### config.mk
export PLATFORM = ihp-sg13g2
export DESIGN_NAME = keypad_scan_ctrl
export DESIGN_NICKNAME = d
export VERILOG_FILES = /design/src/rtl/keypad_pkg.sv /design/src/rtl/keypad_row_sync.sv /design/src/rtl/keypad_scan_ctrl.sv
export SDC_FILE = /design/constraint.sdc
export NUM_CORES = 1
export LEC_CHECK = 0
export BUFFER_PORTS_ARGS = -buffer_cell sg13g2_buf_4
export CELL_PAD_IN_SITES_DETAIL_PLACEMENT = 0
export CELL_PAD_IN_SITES_GLOBAL_PLACEMENT = 2
export CORE_AREA = 24 24 126 179
export DETAILED_ROUTE_END_ITERATION = 8
export DIE_AREA = 0 0 150 203
export GPL_TIMING_DRIVEN = 0
export PLACE_DENSITY_LB_ADDON = 0.12
export SLEW_MARGIN = 10
export SYNTH_ARGS = -nofsm -noshare
export SYNTH_HDL_FRONTEND = slang
export SYNTH_SLANG_ARGS = --single-unit
### constraint.sdc
create_clock -name clk -period 2.5 [get_ports clk]
set_input_delay 0.375 -clock clk [delete_from_list [all_inputs] [get_ports clk]]
set_output_delay 0.375 -clock clk [all_outputs]
set_load 0.01 [all_outputs]
### src/rtl/keypad_pkg.sv
// Shared types and helpers for the 4x4 matrix keypad scanner.
package keypad_pkg;

    localparam int NUM_ROWS = 4;
    localparam int NUM_COLS = 4;

    typedef enum logic [1:0] {
        SCAN     = 2'd0,
        DEBOUNCE = 2'd1,
        RELEASE  = 2'd2
    } state_e;

    // Key code bit position: row*4 + col, which is simply {row, col} for a 4x4 matrix.
    function automatic logic [3:0] onehot_idx(input logic [1:0] row, input logic [1:0] col);
        return {row, col};
    endfunction

endpackage

### src/rtl/keypad_row_sync.sv
// Two-flop synchroniser bringing the asynchronous active-low rows into the clock domain.
module keypad_row_sync (
    input  logic       clk,
    input  logic       rst_n,
    input  logic [3:0] rows_n_i,
    output logic [3:0] rows_sync_o
);

    logic [3:0] meta_q;
    logic [3:0] sync_q;

    // Both stages idle high so an unpressed keypad is seen right out of reset.
    always_ff @(posedge clk or negedge rst_n) begin
        if (!rst_n) begin
            meta_q <= 4'hF;
            sync_q <= 4'hF;
        end else begin
            meta_q <= rows_n_i;
            sync_q <= meta_q;
        end
    end

    assign rows_sync_o = sync_q;

endmodule

### src/rtl/keypad_scan_ctrl.sv
// Keypad scan sequencer: column strobing, press/release debounce, one-hot key handshake.
module keypad_scan_ctrl
    import keypad_pkg::*;
#(
    parameter int SETTLE_CYCLES   = 4,
    parameter int DEBOUNCE_CYCLES = 1000,
    parameter int CNT_W           = 16
) (
    input  logic        clk,
    input  logic        rst_n,
    input  logic [3:0]  rows_n,
    output logic [3:0]  col_n,
    output logic [15:0] key_onehot,
    output logic        key_valid,
    input  logic        key_ready,
    output logic        key_drop,
    output logic [7:0]  press_cnt
);

    localparam logic [CNT_W-1:0] SETTLE_LAST = CNT_W'(SETTLE_CYCLES - 1);
    localparam logic [CNT_W-1:0] DEB_LAST    = CNT_W'(DEBOUNCE_CYCLES - 1);

    logic [3:0]       rs;
    state_e           state_q;
    logic [1:0]       col_q;
    logic [3:0]       col_n_q;
    logic [CNT_W-1:0] cnt_q;
    logic [1:0]       cand_row_q;
    logic [3:0]       cand_pat_q;
    logic [15:0]      key_onehot_q;
    logic             key_valid_q;
    logic             key_drop_q;
    logic [7:0]       press_cnt_q;

    logic [3:0]       rows_low_d;
    logic             single_low_d;
    logic [1:0]       row_d;
    logic             accept_d;
    logic             consume_d;

    keypad_row_sync u_row_sync (
        .clk        (clk),
        .rst_n      (rst_n),
        .rows_n_i   (rows_n),
        .rows_sync_o(rs)
    );

    // Decode the sampled rows: exactly one low row is a candidate, anything else is idle or ghosting.
    always_comb begin
        rows_low_d   = ~rs;
        single_low_d = (rows_low_d != 4'd0) && ((rows_low_d & (rows_low_d - 4'd1)) == 4'd0);
        row_d        = 2'd0;
        case (rows_low_d)
            4'b0001: row_d = 2'd0;
            4'b0010: row_d = 2'd1;
            4'b0100: row_d = 2'd2;
            4'b1000: row_d = 2'd3;
            default: row_d = 2'd0;
        endcase
        accept_d  = (state_q == DEBOUNCE) && (rs == cand_pat_q) && (cnt_q == DEB_LAST);
        consume_d = key_valid_q && key_ready;
    end

    // Scan/debounce FSM plus the key handshake; a consume in the same cycle as a new key frees the slot first.
    always_ff @(posedge clk or negedge rst_n) begin
        if (!rst_n) begin
            state_q      <= SCAN;
            col_q        <= 2'd0;
            col_n_q      <= 4'b1110;
            cnt_q        <= '0;
            cand_row_q   <= 2'd0;
            cand_pat_q   <= 4'hF;
            key_onehot_q <= 16'h0000;
            key_valid_q  <= 1'b0;
            key_drop_q   <= 1'b0;
            press_cnt_q  <= 8'd0;
        end else begin
            key_drop_q <= 1'b0;
            if (consume_d) begin
                key_valid_q <= 1'b0;
            end
            if (accept_d) begin
                if (key_valid_q && !consume_d) begin
                    key_drop_q <= 1'b1;
                end else begin
                    key_onehot_q <= 16'd1 << onehot_idx(cand_row_q, col_q);
                    key_valid_q  <= 1'b1;
                    press_cnt_q  <= press_cnt_q + 8'd1;
                end
            end

            case (state_q)
                SCAN: begin
                    if (cnt_q == SETTLE_LAST) begin
                        cnt_q <= '0;
                        if (single_low_d) begin
                            cand_row_q <= row_d;
                            cand_pat_q <= rs;
                            state_q    <= DEBOUNCE;
                        end else begin
                            col_q   <= col_q + 2'd1;
                            col_n_q <= {col_n_q[2:0], col_n_q[3]};
                        end
                    end else begin
                        cnt_q <= cnt_q + CNT_W'(1);
                    end
                end
                DEBOUNCE: begin
                    if (rs != cand_pat_q) begin
                        cnt_q   <= '0;
                        state_q <= SCAN;
                        col_q   <= col_q + 2'd1;
                        col_n_q <= {col_n_q[2:0], col_n_q[3]};
                    end else if (cnt_q == DEB_LAST) begin
                        cnt_q   <= '0;
                        state_q <= RELEASE;
                    end else begin
                        cnt_q <= cnt_q + CNT_W'(1);
                    end
                end
                RELEASE: begin
                    if (rs != 4'hF) begin
                        cnt_q <= '0;
                    end else if (cnt_q == DEB_LAST) begin
                        cnt_q   <= '0;
                        state_q <= SCAN;
                        col_q   <= col_q + 2'd1;
                        col_n_q <= {col_n_q[2:0], col_n_q[3]};
                    end else begin
                        cnt_q <= cnt_q + CNT_W'(1);
                    end
                end
                default: begin
                    cnt_q   <= '0;
                    state_q <= SCAN;
                end
            endcase
        end
    end

    assign col_n      = col_n_q;
    assign key_onehot = key_onehot_q;
    assign key_valid  = key_valid_q;
    assign key_drop   = key_drop_q;
    assign press_cnt  = press_cnt_q;

endmodule

# Yosys cells after proc, flatten, opt, wreduce, memory -nomap -nowiden
# Cells that the tools add are included.
# totals
reg_bits	64
latch_bits	0
mem_bits_rw	0
romBits	0
inputBits	7
output_inout_bits	30
memories	0
# op_classes
n_addsub	4
mul	0
div	0
n_lt_le_gt_ge	0
n_eq_ne	17
shifts	1
n_mux	30
n_bitwise	3
n_reduce_logical	14
# op_table
op	n
16-bit 2-to-1 mux	4
16-bit case mux with 3 select lines	1
2-bit 2-to-1 mux	11
4-bit 2-to-1 mux	5
2-bit case mux with 3 select lines	3
16-bit by 1-bit adder with 16-bit output (second input constant)	1
16-bit by 10-bit equality test with 1-bit output (second input constant)	1
16-bit by 2-bit equality test with 1-bit output (second input constant)	1
1-bit by 4-bit left shift with 16-bit output (first input constant)	1
4-bit case mux with 3 select lines	1
2-bit != test (second input constant)	5
8-bit by 1-bit adder with 8-bit output (second input constant)	1
6-bit AND reduction	1
1-bit logical AND	5
1-bit 2-to-1 mux	5
5-bit AND reduction	1
4-bit bitwise AND	1
4-bit by 2-bit equality test with 1-bit output (second input constant)	1
4-bit by 3-bit equality test with 1-bit output (second input constant)	1
4-bit equality test	1
4-bit equality test (second input constant)	1
4-bit logical NOT	1
4-bit != test	1
4-bit != test (second input constant)	1
other kinds (14)	14

# Longest topological paths before layout
# Gate-level depths: netlist of run 1.
# logic_depth
depth_word	8
mapped_depth	7
ltp_nobuf	5

# Cells and area by module
# From an unflattened synthesis of run 1, not the netlist that was laid out.
# hier_totals
cells_unflattened	308
hier_area_um2	5552.0
# by_module_without_submodules
module	instances	cells_each	area_per_inst_um2	seq_area_each_um2
keypad_scan_ctrl	1	292	5102.1	2743.4
keypad_row_sync	1	16	450.0	391.9

# Worst setup path before layout of run 1
# No wires, ideal clock.
# synth_path
path_type	reg-to-reg
from	register cnt_q[12]
to	register press_cnt_q[2] (netlist: press_cnt[2])
setup_time_ns	0.124
t_arrival_ns	1.177
required_ns	2.376
path_slack_ns	1.199
path_stages_with_launch	7
path_buffers	1
period_less_slack_ns	1.301
path_cell_list	dfrbpq_1 or4_1 or3_1 nor4_2 buf_2 nand3_1 xnor2_1
# synth_between
elab_chain_cells	3
# synth_rtl
element	line	source
from (decl)	keypad_scan_ctrl.sv:27	logic [CNT_W-1:0] cnt_q;
from (signal assigned)	keypad_scan_ctrl.sv:105	cnt_q <= cnt_q + CNT_W'(1);
from (signal assigned)	keypad_scan_ctrl.sv:118	cnt_q <= cnt_q + CNT_W'(1);
from (signal assigned)	keypad_scan_ctrl.sv:130	cnt_q <= cnt_q + CNT_W'(1);
16-bit by 10-bit equality test with 1-bit output	keypad_scan_ctrl.sv:60	accept_d = (state_q == DEBOUNCE) && (rs == cand_pat_q) && (cnt_q == DEB_LAST);
1-bit logical AND	keypad_scan_ctrl.sv:60	
2-bit AND reduction (no source line)	n/a	
to (signal assigned)	keypad_scan_ctrl.sv:88	press_cnt_q <= press_cnt_q + 8'd1;
to (decl)	keypad_scan_ctrl.sv:33	logic [7:0] press_cnt_q;
# No other way between the ends.
# A chain may end at the register's enable or synchronous reset.

# Final worst setup path of run 1
# layout_path
from	register cnt_q[5]
to	register key_onehot_q[11] (netlist: key_onehot[11])
# layout_between
elab_chain_cells	3
# layout_rtl
element	line	source
16-bit by 10-bit equality test with 1-bit output	keypad_scan_ctrl.sv:60	
1-bit logical AND	keypad_scan_ctrl.sv:60	
2-bit AND reduction (no source line)	n/a	
to (signal assigned)	keypad_scan_ctrl.sv:86	key_onehot_q <= 16'd1 << onehot_idx(cand_row_q, col_q);
to (decl)	keypad_scan_ctrl.sv:30	logic [15:0] key_onehot_q;
# No other way between the ends.

==> results.py, run 1 <==
metrics = {
    "floorplanning": {
        "die_area_um2": 30500,
        "die_h_um": 203,
        "io_pins": 37,
        "n_tap_cell": 0,
        "num_rows": 40,
        "start_util": 0.355,
        "fp.coreArea_um2": 15400,
        "die_w_um": 150,
    },
    "outcome": {
        "violations": "max-fanout violations",
        "status": "complete, but fails checks",
    },
    "clocking": {
        "hold_buffers": 0,
        "clk_path_buf_depth": 2,
        "numCtsBuffers": 17,
        "post-cts-setup-buffers": 0,
        "htree_num_levels": 4,
        "clkSlewWorstSetupHoldPaths_ps": 30,
        "cts_tree": "done",
        "clkLatencyLatePin_ps": 290,
        "cts_sinks": 64,
        "cts-root-buf": "buf_8",
        "ctsResizeCount": 0,
    },
    "synthesis": {
        "yosysWarnings": 1,
        "synthesis.nets": 304,
        "avgSynthCellArea_um2": 18.4,
        "synth-seq-cells": 64,
        "synth_simple_gate_area_frac": 0.203,
        "seq_area_frac_synth": 0.574,
        "syn_area_um2": 5460,
        "synth_comb_area_leader": "simple AND/OR/NAND/NOR gates",
        "synthFlopType": "dfrbpq_1",
        "synth-xor-area-share": 0.0797,
        "synthMuxAreaShare": 0.0299,
        "yosysUniqueCellTypes": 27,
        "synth_compound_gate_area_share": 0.0750,
        "syn-instance-count": 297,
    },
    "setup_path": {
        "cp_slowest_cell": "nor4_2",
        "max_stage_delay_ps": 360,
        "endpoint_kind": "flip-flop",
        "crit_arrival_ps": 1900,
        "cp.required_ps": 2660,
        "crit_path_max_fanout": 8,
        "crit_family": "simple AND/OR/NAND/NOR gates",
        "cp-start-kind": "flip-flop",
        "critical_path_class": "reg2reg",
        "crit_chain": "nand4_1, nor4_2, nand4_1, buf_1, buf_2, buf_1, o21ai_1",
        "path_buf_inv": 3,
    },
    "timing": {
        "max_freq_ghz": 0.576,
        "fin_crit_ps": 1730,
        "slew_headroom": 0.866,
        "final.setup.worst_slack_ps": 765,
        "finalSetupViolCount": 0,
        "final_max_slew_viol_count": 0,
        "tns_ps": 0,
        "drv_fanout": 1,
        "rsz0062_at_grt": "no",
        "finalHoldViolCount": 0,
        "worst_pin_slew_ps": 335,
        "min_period_over_period": 0.694,
        "worst_clock_skew_ps": 2.68,
    },
    "power": {
        "power.density_nw_per_um2": 475,
        "ir_drop_v": 0.00293,
        "p_leak_nw": 577,
        "power.total_w": 0.00327,
    },
    "global_route": {
        "grt_pass1_wl_mm": 15.5,
        "grt_start_max_net_pins": 17,
        "antenna_found_initial": 0,
        "grt.overflow.total": 0,
        "grt_pass1_vias": 2229,
        "track_usage": 0.0472,
    },
    "route": {
        "drc": 0,
        "drtIter0Drc": 83,
        "drtAntennaViolNets": 0,
        "num_vias": 2234,
        "wire_per_inst_um": 26.5,
        "drt-metal2-wl_mm": 5.88,
        "dr.pass1.iters": 4,
        "routed_wl_mm": 9.84,
        "post_drt_via_cell_ratio": 6.02,
        "dr_wl_metal4_um": 251,
        "wl_metal3_mm": 3.70,
    },
    "place": {
        "gp_congestion": 0.475,
        "hpwl_mm": 7.64,
        "pre_cts_ws_ps": 754,
        "portBuffers": 36,
        "placedCellCount": 354,
    },
    "cells_and_area": {
        "final_nets": 380,
        "stdcell_count": 371,
        "utilization": 0.448,
        "final_layout_size_suffix_gt1_frac": 0.159,
        "area_growth_pct": 26.1,
        "antenna_cells": 0,
    },
    "hold_path": {
        "hold_class": "reg2reg",
    },
    "run": {
        "cap_violations": 0,
    },
}
cells in the mapped netlist (all sizes together) (6+ instances only):
| cell | count | area [um^2] |
|---|---|---|
| nand2 | 21 | 152 |
| xor2 | 13 | 189 |
| xnor2 | 17 | 247 |
| nor4 | 6 | 87.1 |
| nor2b | 7 | 63.5 |
| o21ai | 29 | 263 |
| nand4 | 11 | 120 |
| inv | 22 | 120 |
| mux2 | 9 | 163 |
| or4 | 7 | 102 |
| nor3 | 6 | 54.4 |
| nand3 | 22 | 200 |
| nor2 | 23 | 167 |
| a21oi | 6 | 59.9 |
| buf | 12 | 92.5 |
| dfrbpq | 64 | 3140 |
sequential cells by signal (all words and copies together) (netlist names):
name,cells
u_row_sync.rows_sync_o,4
key_valid,1
state_q,2
cand_row_q,2
u_row_sync.meta_q,4
press_cnt,8
col_q,2
cand_pat_q,4
key_onehot,16
cnt_q,16
col_n,4
key_drop,1
cells in the final DEF, fill, tap and decap left out, drive strengths merged:
cell type / n
a21oi: 6
xor2: 13
inv: 22
and2: 3
a21o: 2
nor2b: 7
mux2: 9
nand2: 21
nand2b: 3
a22oi: 3
nand4: 11
and4: 2
o21ai: 29
a221oi: 2
nand3: 22
nor4: 6
nor3: 6
dfrbpq: 64
or2: 3
or3: 4
nor2: 23
or4: 7
xnor2: 17
buf: 86
where the power goes:
group / total [W] / internal (W) / switching (W)
logic: 0.000339 / 0.000168 / 0.000171
clock network: 0.00130 / 0.000955 / 0.000346
registers: 0.00163 / 0.00155 / 0.0000869
total: 0.00327 / 0.00267 / 0.000604
area by class of cell:
cell class | count | area (um^2)
buffer | 12 | 92.5
sequential | 64 | 3140
clock buffer | 17 | 749
timing repair buffer | 57 | 675
multi-input combinational | 199 | 2120
fill | 923 | 8500
inverter | 22 | 120
worst register-to-register path: stages, from the launching register on:
cell	delay, ps
dfrbpq_1	240
nand4_1	320
nor4_2	360
nand4_1	160
buf_1	150
buf_2	110
buf_1	140
o21ai_1	110
per-stage QoR:
step	hold WS, ps	cell area, um^2
after global placement	184	5990
after global routing	181	6890
after CTS	186	6890
final	191	6890
after detailed placement	184	6140
after floorplan	184	5460
layer usage:
metal	GRT usage	share of wire	up-vias
Metal1	-	-	1230
Metal2	0.131	0.60	967
Metal3	0.0639	0.38	37
Metal4	0.00117	0.026	0
Metal5	0	0	-
final timing paths:
kind,from,endpoint,slack [ps],depth (start not counted)
setup / recovery,cnt_q[5],key_onehot[11],770,7
hold / removal,u_row_sync.meta_q[3],u_row_sync.rows_sync_o[3],190,0
setup reg to reg,cnt_q[5],key_onehot[11],770,7
hold reg to reg,u_row_sync.meta_q[3],u_row_sync.rows_sync_o[3],190,0
max in group asynchronous,rst_n,u_row_sync.rows_sync_o[0],1610,4
min in group asynchronous,rst_n,press_cnt[2],450,2
kinds of logic after synthesis:
family / after synthesis
DFF: 64
buffers and inverters: 34
xor gates and xnor gates: 30
and+or+nand+nor: 118
muxes: 9
AOI/OAI and AO/OA: 42
Power figures use the tool's default switching activity.
==> run 2: changes to the inputs <==
- clock period: 2.5 -> 1.5 ns (I/O delays scaled with it)
==> run 2 against run 1 <==
Effect of this change:
- the flow still finishes with violations (max-fanout violations)
- core utilization grew 0.98 points
- combinational power grew 74%
- worst hold slack lost 140 ps
- die area stayed put
- critical path type unchanged
- setup slack worse by 670 ps
- cell area increased by 2.2%
- total power up 68%
- first-iteration DRC count fell by 1.2%
- wire length up 1.7%
- register-to-register slack worse by 670 ps
- fmax up 23%
- non-clock buffer count grew 11
==> results.py, run 2 (synthesis gave the netlist of run 1 again) <==
metrics = {
    "outcome": {
        "status": "complete, but fails checks",
        "violations": "max-fanout violations",
    },
    "timing": {
        "drv_fanout": 1,
        "worst_pin_slew_ps": 287,
        "slew_headroom": 0.886,
        "fin_crit_ps": 1410,
        "worst_clock_skew_ps": 2.22,
        "rsz0062_at_grt": "yes",
        "timing.hold.ws_ps": 50.7,
        "finalSetupViolCount": 0,
        "max_freq_ghz": 0.711,
        "final.setup.worst_slack_ps": 93.9,
        "final_max_slew_viol_count": 0,
        "finalHoldViolCount": 0,
        "min_period_over_period": 0.937,
    },
    "global_route": {
        "track_usage": 0.0477,
        "grt.overflow.total": 0,
        "grt_start_max_net_pins": 17,
        "metal2_usage": 0.132,
        "grt-busiest-layer": "Metal2",
        "grt_pass1_vias": 2277,
        "use_metal3": 0.0647,
        "grt_pass1_wl_mm": 15.7,
        "antenna_found_initial": 0,
        "use_metal4": 0.00117,
    },
    "cells_and_area": {
        "final_nets": 391,
        "final_layout_size_suffix_gt1_frac": 0.188,
        "final_area_um2": 7040,
        "stdcell_count": 382,
        "area_growth_pct": 28.8,
        "layout_commonest_cell": "dfrbpq_1",
        "antenna_cells": 0,
        "final_cell_mix": "dfrbpq_1 (61), buf_4 (39), buf_1 (32)",
    },
    "power": {
        "ir_drop_v": 0.00487,
        "p_leak_nw": 569,
        "power.density_nw_per_um2": 779,
    },
    "route": {
        "drt-metal2-wl_mm": 5.86,
        "wl_metal3_mm": 3.79,
        "drtAntennaViolNets": 0,
        "drtIter0Drc": 82,
        "wire_per_inst_um": 26.2,
        "routed_wl_mm": 10.0,
        "num_vias": 2308,
        "post_drt_via_cell_ratio": 6.04,
        "drc": 0,
        "dr_wl_metal4_um": 350,
        "dr.pass1.iters": 4,
    },
    "run": {
        "cap_violations": 0,
    },
    "setup_path": {
        "endpoint_kind": "flip-flop",
        "crit_arrival_ps": 1580,
        "cp-start-kind": "flip-flop",
        "critical_path_class": "reg2reg",
        "cp.required_ps": 1670,
        "crit_path_max_fanout": 5,
        "r2r_slack_ps": 90,
    },
    "place": {
        "pre_cts_ws_ps": -246,
        "hpwl_mm": 7.64,
        "portBuffers": 36,
        "placedCellCount": 354,
        "gp_congestion": 0.475,
        "place_area_um2": 6140,
    },
    "clocking": {
        "cts_sinks": 64,
        "cts-root-buf": "buf_8",
        "clkLatencyLatePin_ps": 290,
        "clkSlewWorstSetupHoldPaths_ps": 30,
        "cts_tree": "done",
        "clk_path_buf_depth": 2,
        "numCtsBuffers": 17,
        "htree_num_levels": 4,
    },
    "floorplanning": {
        "die_area_um2": 30500,
        "io_pins": 37,
        "die_h_um": 203,
        "num_rows": 40,
        "fp.coreArea_um2": 15400,
        "n_tap_cell": 0,
        "start_util": 0.355,
        "die_w_um": 150,
    },
    "hold_path": {
        "hold_class": "in2reg",
    },
}
==> run 2: per-stage QoR <==
step                      setup TNS (ps)  utilization  total power, W
final                                  0        0.457         0.00548
after global routing               -1.79        0.457         0.00570
after CTS                              0        0.452         0.00551
after detailed placement           -4800        0.399         0.00331
after global placement             -3790        0.389         0.00330
after floorplan                        0            -         0.00309
==> run 2: final cells by class <==
cell class	count	area, um^2
flip-flops and latches	64	3140
fillers	929	8350
clock buffers	17	749
multi-input cells	199	2120
inverters	22	120
plain buffers	12	94.3
repair buffers	68	815
==> run 2: timing repair <==
item / 4_1_cts / 5_1_grt
resized for setup: 2 / 10
hold buffers: 0 / 0
gates cloned: 0 / 0
pin swaps: 4 / 12
setup buffers: 8 / 4
endpoints found under the setup margin: 35 / 34
==> run 2: final timing paths <==
path,to,start,depth (start not counted)
setup / recovery,cand_pat_q[0],cnt_q[13],6
hold / removal,u_row_sync.meta_q[1],rows_n[1],2
setup reg to reg,cand_pat_q[0],cnt_q[13],6
hold reg to reg,u_row_sync.rows_sync_o[3],u_row_sync.meta_q[3],0
max in group asynchronous,u_row_sync.rows_sync_o[0],rst_n,4
min in group asynchronous,press_cnt[2],rst_n,2
==> run 2: metal layers <==
| metal | part of all wire | vias up |
|---|---|---|
| Metal1 | - | 1255 |
| Metal2 | 0.59 | 998 |
| Metal3 | 0.38 | 55 |
| Metal4 | 0.035 | 0 |
| Metal5 | 0 | - |
==> run 2: critical path, stage by stage (launching register included) <==
cell and delay, ps:
dfrbpq_2 190, or4_1 260, or3_1 200, buf_1 110, or4_1 200, buf_1 150, mux2_1 170
==> run 2: report_power, final <==
| group | switching [W] | total (W) | internal, W |
|---|---|---|---|
| clock | 0.000579 | 0.00217 | 0.00159 |
| sequential | 0.000143 | 0.00272 | 0.00258 |
| combinational | 0.000292 | 0.000591 | 0.000299 |
| total | 0.00101 | 0.00548 | 0.00447 |
==> run 3: changes to the inputs <==
- CORE_AREA: 24 24 126 179 -> 24 24 127 181
- DIE_AREA: 0 0 150 203 -> 0 0 151 205
- SYNTH_HIERARCHICAL: unset -> 1
==> run 3 against run 2 <==
Effect of this change:
- core utilization grew 1.5 points
- critical endpoint is now press_cnt[6]
- die area increased by 1.7%
- register-to-register slack hardly changed
- sequential cell count unchanged
- clock skew grew 4.6 ps
- the run still ends with max-fanout violations unresolved
- clock power is essentially flat
- combinational power grew 7.1%
- final cell count up 4.5%
- critical path type unchanged
- worst hold slack worse by 6.0 ps
- sequential power is 3% higher
- non-clock buffer count up 8
==> results.py, run 3 <==
metrics = {
    "setup_path": {
        "cp-start-kind": "flip-flop",
        "crit_path_max_fanout": 8,
        "endpoint_kind": "flip-flop",
        "critical_path_class": "reg2reg",
        "cp.required_ps": 1680,
        "crit_arrival_ps": 1570,
    },
    "clocking": {
        "clkSlewWorstSetupHoldPaths_ps": 30,
        "clk_path_buf_depth": 2,
        "hold_buffers": 0,
        "cts-root-buf": "buf_8",
        "cts_sinks": 64,
        "htree_num_levels": 4,
        "clkLatencyLatePin_ps": 300,
        "cts_tree": "done",
        "numCtsBuffers": 17,
    },
    "timing": {
        "slew_headroom": 0.900,
        "final.setup.worst_slack_ps": 106,
        "finalSetupViolCount": 0,
        "min_period_over_period": 0.929,
        "final_max_slew_viol_count": 0,
        "worst_pin_slew_ps": 250,
        "drv_fanout": 1,
        "tns_ps": 0,
        "max_freq_ghz": 0.718,
        "worst_clock_skew_ps": 6.77,
        "finalHoldViolCount": 0,
        "fin_crit_ps": 1390,
        "rsz0062_at_grt": "yes",
        "timing.hold.ws_ps": 44.7,
    },
    "route": {
        "drtAntennaViolNets": 0,
        "wire_per_inst_um": 25.7,
        "routed_wl_mm": 10.3,
        "drc": 0,
        "post_drt_via_cell_ratio": 5.74,
        "num_vias": 2289,
        "dr.pass1.iters": 4,
        "drtIter0Drc": 102,
    },
    "cells_and_area": {
        "utilization": 0.472,
        "stdcell_count": 399,
        "antenna_cells": 0,
        "final_cell_mix": "dfrbpq_1 (52), buf_4 (38), buf_1 (36)",
        "final_layout_size_suffix_gt1_frac": 0.258,
        "fillCellCount": 939,
        "final_nets": 408,
        "area_growth_pct": 32.1,
        "layout_commonest_cell": "dfrbpq_1",
    },
    "hold_path": {
        "hold_class": "in2reg",
    },
    "synthesis": {
        "synth-seq-cells": 64,
        "synth_top_area_share": 0.565,
        "synthesis.nets": 315,
        "seq_area_frac_synth": 0.565,
        "avgSynthCellArea_um2": 18.0,
        "yosysMostFrequentCell": "dfrbpq_1",
        "syn_area_um2": 5550,
        "synthFlopType": "dfrbpq_1",
        "synth_common_cells": "dfrbpq_1 (64), nand2_1 (31), nor2_1 (31)",
        "synth_area_leader_cell": "dfrbpq_1",
        "yosysUniqueCellTypes": 33,
        "yosysWarnings": 4,
        "syn-instance-count": 308,
        "ys_top_cells_by_area": "dfrbpq_1 (56%), xnor2_1 (5.8%), o21ai_1 (4.4%), nand3_1 (4.1%), nand2_1 (4.1%)",
    },
    "floorplanning": {
        "die_w_um": 151,
        "io_pins": 37,
        "num_rows": 40,
        "fp.coreArea_um2": 15500,
        "start_util": 0.357,
        "die_area_um2": 31000,
        "die_h_um": 205,
        "n_tap_cell": 0,
    },
    "global_route": {
        "grt-busiest-layer": "Metal2",
        "metal2_usage": 0.132,
        "grt.overflow.total": 0,
        "track_usage": 0.0492,
        "grt_start_max_net_pins": 17,
        "grt_pass1_wl_mm": 16.2,
        "use_metal3": 0.0670,
        "antenna_found_initial": 0,
        "use_metal4": 0.00437,
        "grt_pass1_vias": 2408,
    },
    "run": {
        "cap_violations": 0,
    },
    "place": {
        "gp_congestion": 0.477,
        "hpwl_mm": 7.74,
        "pre_cts_ws_ps": -366,
        "placedCellCount": 366,
        "portBuffers": 36,
    },
    "power": {
        "power.density_nw_per_um2": 765,
        "ir_drop_v": 0.00745,
        "p_leak_nw": 562,
    },
    "outcome": {
        "status": "complete, but fails checks",
        "violations": "max-fanout violations",
    },
}
==> run 3: cell count changes after synthesis, moves of 5 or more <==
cell     previous run  this run
inv_2               0         8
mux2_1              9         3
nand2_1            21        31
nor2_1             23        31
or4_1               7         1
xnor2_1            17        22
==> run 3: report_power, final <==
group,internal (W),switching [W],total (W)
registers,0.00263,0.000167,0.00279
logic,0.000304,0.000329,0.000633
clock network,0.00159,0.000589,0.00218
==> run 3: kinds of logic after synthesis <==
kind of cell / count (synthesis) / synth area share
xor gates and xnor gates: 31 / 0.0810
DFF: 64 / 0.565
buffers and inverters: 40 / 0.0601
muxes: 3 / 0.00980
AOI/OAI and AO/OA: 35 / 0.0601
and+or+nand+nor: 135 / 0.224
==> run 3: path summary, 6_finish.rpt <==
kind	slack, ps	from	cells past startpoint	end
max reg2reg	110	u_row_sync/rows_sync_o[1]	10	press_cnt[6]
max in group asynchronous	690	rst_n	4	u_row_sync/meta_q[1]
max	110	u_row_sync/rows_sync_o[1]	10	press_cnt[6]
min	40	rows_n[2]	2	u_row_sync/meta_q[2]
min in group asynchronous	280	rst_n	2	cnt_q[1]
min reg2reg	190	u_row_sync/meta_q[2]	0	u_row_sync/rows_sync_o[2]
==> run 3: cell type report <==
cell class	instances	area [um^2]	area share
timing repair buffer	79	1030	0.140
clock buffer	17	749	0.102
inverter	26	163	0.0223
sequential	64	3160	0.430
buffer	9	118	0.0161
multi-input combinational	204	2120	0.289
==> run 3: routing by layer <==
layer   wire [um]  share of wire
Metal2       6130           0.60
Metal3       3890           0.38
Metal4        246          0.024
Metal5          0              0
==> run 3: critical path, stage by stage (launching register included) <==
cell and delay (ps):
dfrbpq_2 190, inv_4 40, buf_16 70, xnor2_1 100
nor4_2 160, and2_2 150, and4_1 180, buf_8 90
buf_8 70, nand4_1 120, xnor2_1 110
==> run 3: per-stage QoR <==
stage               instance area [um^2]  power [W]
finish                              7330    0.00561
global route                        7330    0.00584
CTS                                 7280    0.00566
detailed placement                  6230    0.00343
global placement                    6070    0.00341
floorplan                           5550    0.00318
==> run 3: what timing repair did <==
action	4_1_cts	5_1_grt
pin swaps	7	14
endpoints found under the setup margin	30	30
setup buffers	13	10
gates resized for setup	29	24
